<file path="src/rtl/egg_feeder.sv">
// egg_feeder: nonce-sweeping job dispatcher for the egg hashing core.
// Launches one core run per nonce and reports hashes below the target.
module egg_feeder #(
  parameter int unsigned TIMEOUT = 127
) (
  input  logic         clk,
  input  logic         rst,
  input  logic         job_valid,
  output logic         job_ready,
  input  logic [511:0] job_header,
  input  logic [255:0] job_target,
  input  logic [31:0]  job_nonce_start,
  input  logic [31:0]  job_nonce_end,
  input  logic         abort,
  output logic         core_start,
  output logic [511:0] core_header,
  input  logic         core_done,
  input  logic [255:0] core_hash,
  output logic         found_valid,
  input  logic         found_ready,
  output logic [31:0]  found_nonce,
  output logic [255:0] found_hash,
  output logic         busy,
  output logic         exhausted,
  output logic         timeout_err,
  output logic [31:0]  attempts
);

  localparam int TW = $clog2(TIMEOUT + 2);

  typedef enum logic [2:0] {
    IDLE,
    LAUNCH,
    WAIT,
    CHECK,
    REPORT
  } state_t;

  state_t         state_q;
  logic [255:0]   target_q;
  logic [255:0]   hash_q;
  logic [31:0]    nonce_q;
  logic [31:0]    end_q;
  logic [TW-1:0]  timer_q;
  logic           start_q;
  logic [511:0]   header_q;
  logic           fvalid_q;
  logic [31:0]    fnonce_q;
  logic [255:0]   fhash_q;
  logic           busy_q;
  logic           exh_q;
  logic           tout_q;
  logic [31:0]    attempts_q;

  logic [31:0]    nonce_d;
  logic [TW-1:0]  timer_d;
  logic [31:0]    attempts_d;
  logic           last;
  logic           hit;

  // Low header word is replaced by the nonce, so the input bits are dropped.
  logic           unused_hdr;
  assign unused_hdr = ^job_header[31:0];

  always_comb begin
    nonce_d    = nonce_q + 32'd1;
    timer_d    = timer_q + TW'(1);
    last       = (nonce_q == end_q);
    hit        = (hash_q < target_q);
    attempts_d = (attempts_q == '1) ? attempts_q
                                    : attempts_q + 32'd1;
  end

  always_ff @(posedge clk or posedge rst) begin
    if (rst) begin
      state_q    <= IDLE;
      target_q   <= '0;
      hash_q     <= '0;
      nonce_q    <= '0;
      end_q      <= '0;
      timer_q    <= '0;
      start_q    <= 1'b0;
      header_q   <= '0;
      fvalid_q   <= 1'b0;
      fnonce_q   <= '0;
      fhash_q    <= '0;
      busy_q     <= 1'b0;
      exh_q      <= 1'b0;
      tout_q     <= 1'b0;
      attempts_q <= '0;
    end else begin
      start_q <= 1'b0;
      exh_q   <= 1'b0;
      tout_q  <= 1'b0;
      if (abort && state_q != IDLE) begin
        state_q  <= IDLE;
        fvalid_q <= 1'b0;
        busy_q   <= 1'b0;
      end else begin
        unique case (state_q)
          IDLE: begin
            if (job_valid && !abort) begin
              header_q   <= {job_header[511:32],
                             job_nonce_start};
              target_q   <= job_target;
              nonce_q    <= job_nonce_start;
              end_q      <= job_nonce_end;
              attempts_q <= '0;
              start_q    <= 1'b1;
              busy_q     <= 1'b1;
              state_q    <= LAUNCH;
            end
          end
          LAUNCH: begin
            timer_q <= '0;
            state_q <= WAIT;
          end
          WAIT: begin
            if (core_done) begin
              hash_q     <= core_hash;
              attempts_q <= attempts_d;
              state_q    <= CHECK;
            end else if (timer_d == TW'(TIMEOUT)) begin
              tout_q  <= 1'b1;
              busy_q  <= 1'b0;
              state_q <= IDLE;
            end else begin
              timer_q <= timer_d;
            end
          end
          CHECK: begin
            if (hit) begin
              fvalid_q <= 1'b1;
              fnonce_q <= nonce_q;
              fhash_q  <= hash_q;
              state_q  <= REPORT;
            end else if (last) begin
              exh_q   <= 1'b1;
              busy_q  <= 1'b0;
              state_q <= IDLE;
            end else begin
              nonce_q        <= nonce_d;
              header_q[31:0] <= nonce_d;
              start_q        <= 1'b1;
              state_q        <= LAUNCH;
            end
          end
          REPORT: begin
            if (found_ready) begin
              fvalid_q <= 1'b0;
              if (last) begin
                exh_q   <= 1'b1;
                busy_q  <= 1'b0;
                state_q <= IDLE;
              end else begin
                nonce_q        <= nonce_d;
                header_q[31:0] <= nonce_d;
                start_q        <= 1'b1;
                state_q        <= LAUNCH;
              end
            end
          end
          default: state_q <= IDLE;
        endcase
      end
    end
  end

  assign job_ready   = (state_q == IDLE);
  assign core_start  = start_q;
  assign core_header = header_q;
  assign found_valid = fvalid_q;
  assign found_nonce = fnonce_q;
  assign found_hash  = fhash_q;
  assign busy        = busy_q;
  assign exhausted   = exh_q;
  assign timeout_err = tout_q;
  assign attempts    = attempts_q;

endmodule
</file>
<file path="config.mk">
export PLATFORM = ihp-sg13g2
export DESIGN_NAME = egg_feeder
export DESIGN_NICKNAME = d
export VERILOG_FILES = /design/src/rtl/egg_feeder.sv
export SDC_FILE = /design/constraint.sdc
export NUM_CORES = 2
export LEC_CHECK = 0
export BUFFER_PORTS_ARGS = -buffer_cell sg13g2_buf_2
export CORE_ASPECT_RATIO = 0.6
export CORE_MARGIN = 30
export CORE_UTILIZATION = 25
export CTS_CLUSTER_DIAMETER = 50
export CTS_CLUSTER_SIZE = 4
export DETAILED_ROUTE_END_ITERATION = 16
export MAX_ROUTING_LAYER = Metal4
export SYNTH_ARGS = -nofsm -noshare
export SYNTH_HDL_FRONTEND = slang
export SYNTH_SLANG_ARGS = --single-unit
</file>
<file path="constraint.sdc">
create_clock -name clk -period 35.4 [get_ports clk]
set_input_delay 7.08 -clock clk [delete_from_list [all_inputs] [get_ports clk]]
set_output_delay 7.08 -clock clk [all_outputs]
set_load 0.05 [all_outputs]
</file>
==> results_dict.tcl <==
set metrics [dict create \
    area_delta_synth_final_pct 33.2 \
    ys.flop_type "dfrbpq_1" \
    ys_seq_elements 1392 \
    finalWirelength_microns 481000 \
    grt_overflow 0 \
    fp.coreArea_sq_um 449000 \
    vias 48874 \
    fmax_ghz 0.0962 \
    clock_path_buffers 4 \
    start_util 0.251 \
    cts_tree "done" \
    timing.final.crit_share 0.294 \
    p_leak_nw 20000 \
    synth.cell_area_sq_um 113000 \
    max_stage_delay_ns 0.40 \
    cts_num_sinks 1392 \
    post-cts-setup-buffer-count 0 \
    ios 1932 \
    dp_hpwl_microns 419000 \
    synthCells 4789 \
    ys_seq_area_frac 0.605 \
    path_common_cell "buf_1" \
    cp_cell_sequence "buf_2 -> nor2_1 -> buf_1 -> nand4_1 -> buf_1 -> buf_1 -> buf_1 -> buf_1 -> buf_1 -> buf_1 -> buf_1 -> buf_1 -> buf_1 -> buf_1 -> mux2_1" \
    rsz0062_at_grt "false" \
    post-route-util 0.335 \
    worstPathArrival_ns 10.70 \
    setup.worst_path.class "input port to flop" \
    chipWidth_microns 927 \
    cts_hold_buffers 0 \
    p_per_area_nw_per_um2 57.7 \
    worst_pin_slew_ns 1.02 \
    status "completed" \
    first_pass_iters 5 \
    path_buf_inv 12 \
    grt_pass1_vias 51119 \
    syn_nets 5883 \
    ctsResizeCount 0 \
    fill_cells 27519 \
    wl_per_cell_microns 65.1 \
    cts_inserted_buffers 436 \
    path_max_fanout 8 \
    drive_gt1_frac 0.334 \
    die_y_microns 580 \
    drv_fanout 0 \
    io_buffers 1899 \
    maxCapViolCount 0 \
    drcViolationCount 0 \
    seqCellArea_sq_um 68200 \
    h-tree-depth 6 \
    grt_max_degree 9 \
    setup_viol 0 \
    critPathLaunchType "input port" \
    final_common_cell "buf_2" \
    tap_cells 0 \
    nets 8235 \
    hold_violations 0 \
    fin_tns_setup_ns 0 \
    critPathSlowestCell "buf_1" \
    grt_usage 0.150 \
    end_kind "flop" \
    cts.clk_slew.worst_paths_ns 0.02 \
    cp.required_ns 35.70 \
    cts-root-buf "buf_16" \
    gp_congestion 0.824 \
    ant_nets 0 \
    fin_skew_ns 0.0288 \
    core.rowCount 137 \
    vias_per_cell 6.62 \
    yosysWarningCount 1 \
    peakVddDrop_v 0.00141 \
    path_delay_family "buffers and inverters" \
    final_cell_mix "buf_2 (1899), dfrbpq_1 (1392), mux2_1 (1271), buf_1 (482), buf_16 (457)" \
    grt_pass1_wl_microns 607000 \
    multi_input_area_sq_um 38500 \
    drt_iter0_markers 3367 \
    slew_viol_final 0 \
    antenna_found_initial 223 \
    min_period_ns 10.39 \
    avgSynthCellArea_sq_um 23.5 \
    slew_headroom 0.592 \
    hold_class "flop to flop" \
    insertion_delay_ns 0.44 \
    dieArea_sq_um 538000 \
    yosysUniqueCellTypes 40 \
]
==> per-stage QoR <==
step / setup WS, ns / cells / power (W) / instance area, sq um / hold slack, ns
finish: 25.01 / 7387 / 0.00867 / 150000 / 0.313
detailed placement: 24.53 / 6703 / 0.00606 / 128000 / 0.297
global route: 24.82 / 7373 / 0.00891 / 150000 / 0.314
floorplan: 4.83 / 4789 / 0.00538 / 113000 / 0.282
global placement: 24.60 / 6703 / 0.00602 / 128000 / 0.295
CTS: 25.10 / 7204 / 0.00864 / 149000 / 0.306
==> per-layer routing <==
metal | share of wire | vias to the layer above | wire length, microns | GRT usage
Metal1 | - | 22638 | - | -
Metal4 | 0.037 | 0 | 17800 | 0.00814
Metal2 | 0.49 | 24787 | 236000 | 0.245
Metal5 | 0 | - | 0 | -
Metal3 | 0.47 | 1449 | 227000 | 0.189
==> power breakdown <==
part	switching [W]	internal, W
Clock	0.000704	0.00187
Combinational	0.00153	0.000909
Sequential	0.000463	0.00317
Total	0.00270	0.00595
==> synth_stat cells, drive strengths merged (9+ instances only) <==
cell type  number  area share
dfrbpq       1392        0.60
mux2         1271        0.20
buf           467       0.047
o21ai         199       0.016
nand2b        187       0.015
nor2b         178       0.014
inv           135      0.0066
nand2         123      0.0080
xor2          116       0.015
nor2          113      0.0073
a21oi          86      0.0071
nand3          74      0.0060
nor4           73      0.0084
xnor2          65      0.0084
nand4          59      0.0057
nor3           55      0.0049
a221oi         42      0.0054
and2           37      0.0030
a22oi          32      0.0031
and4           18      0.0023
nand3b         16      0.0018
or2            15      0.0012
a21o           12      0.0014
and3           12      0.0014
or3             9      0.0010
==> worst paths after layout <==
kind                       cells after the start            start          endpoint  slack, ns
max in group asynchronous                     13              rst    found_nonce[4]      25.26
hold / removal                                 1  found_hash[123]   found_hash[123]       0.31
min in group asynchronous                      2              rst  core_header[111]       6.97
hold reg to reg                                1  found_hash[123]   found_hash[123]       0.31
setup / recovery                              15            abort   found_hash[213]      25.01
setup reg to reg                              21      hash_q[175]   found_hash[213]      28.62
==> flip-flops by register name, indices dropped and copies added, names as in the netlist, 8 cells and up <==
signal / count
core_header: 480
nonce_q: 32
attempts: 32
found_hash: 256
target_q: 256
timer_q: 8
end_q: 32
found_nonce: 32
hash_q: 256
==> cell type report <==
type	count	share of cell area
diodes	183	0.00663
clock buffers	457	0.138
clock inverters	44	0.00179
inverters	135	0.00499
multi-input cells	2795	0.257
flip-flops and latches	1392	0.454
repair buffers	2381	0.138
==> kinds of logic (layout without fill, tap and decap cells) <==
logic type	after synthesis	in the layout	share of synthesized area
mux	1271	1271	0.205
xor+xnor	181	181	0.0233
flops	1392	1392	0.605
simple gates	972	972	0.0809
other cells	0	183	0
buf+inv	602	3017	0.0533
compound gates	371	371	0.0329
Power figures use the tool's default switching activity.
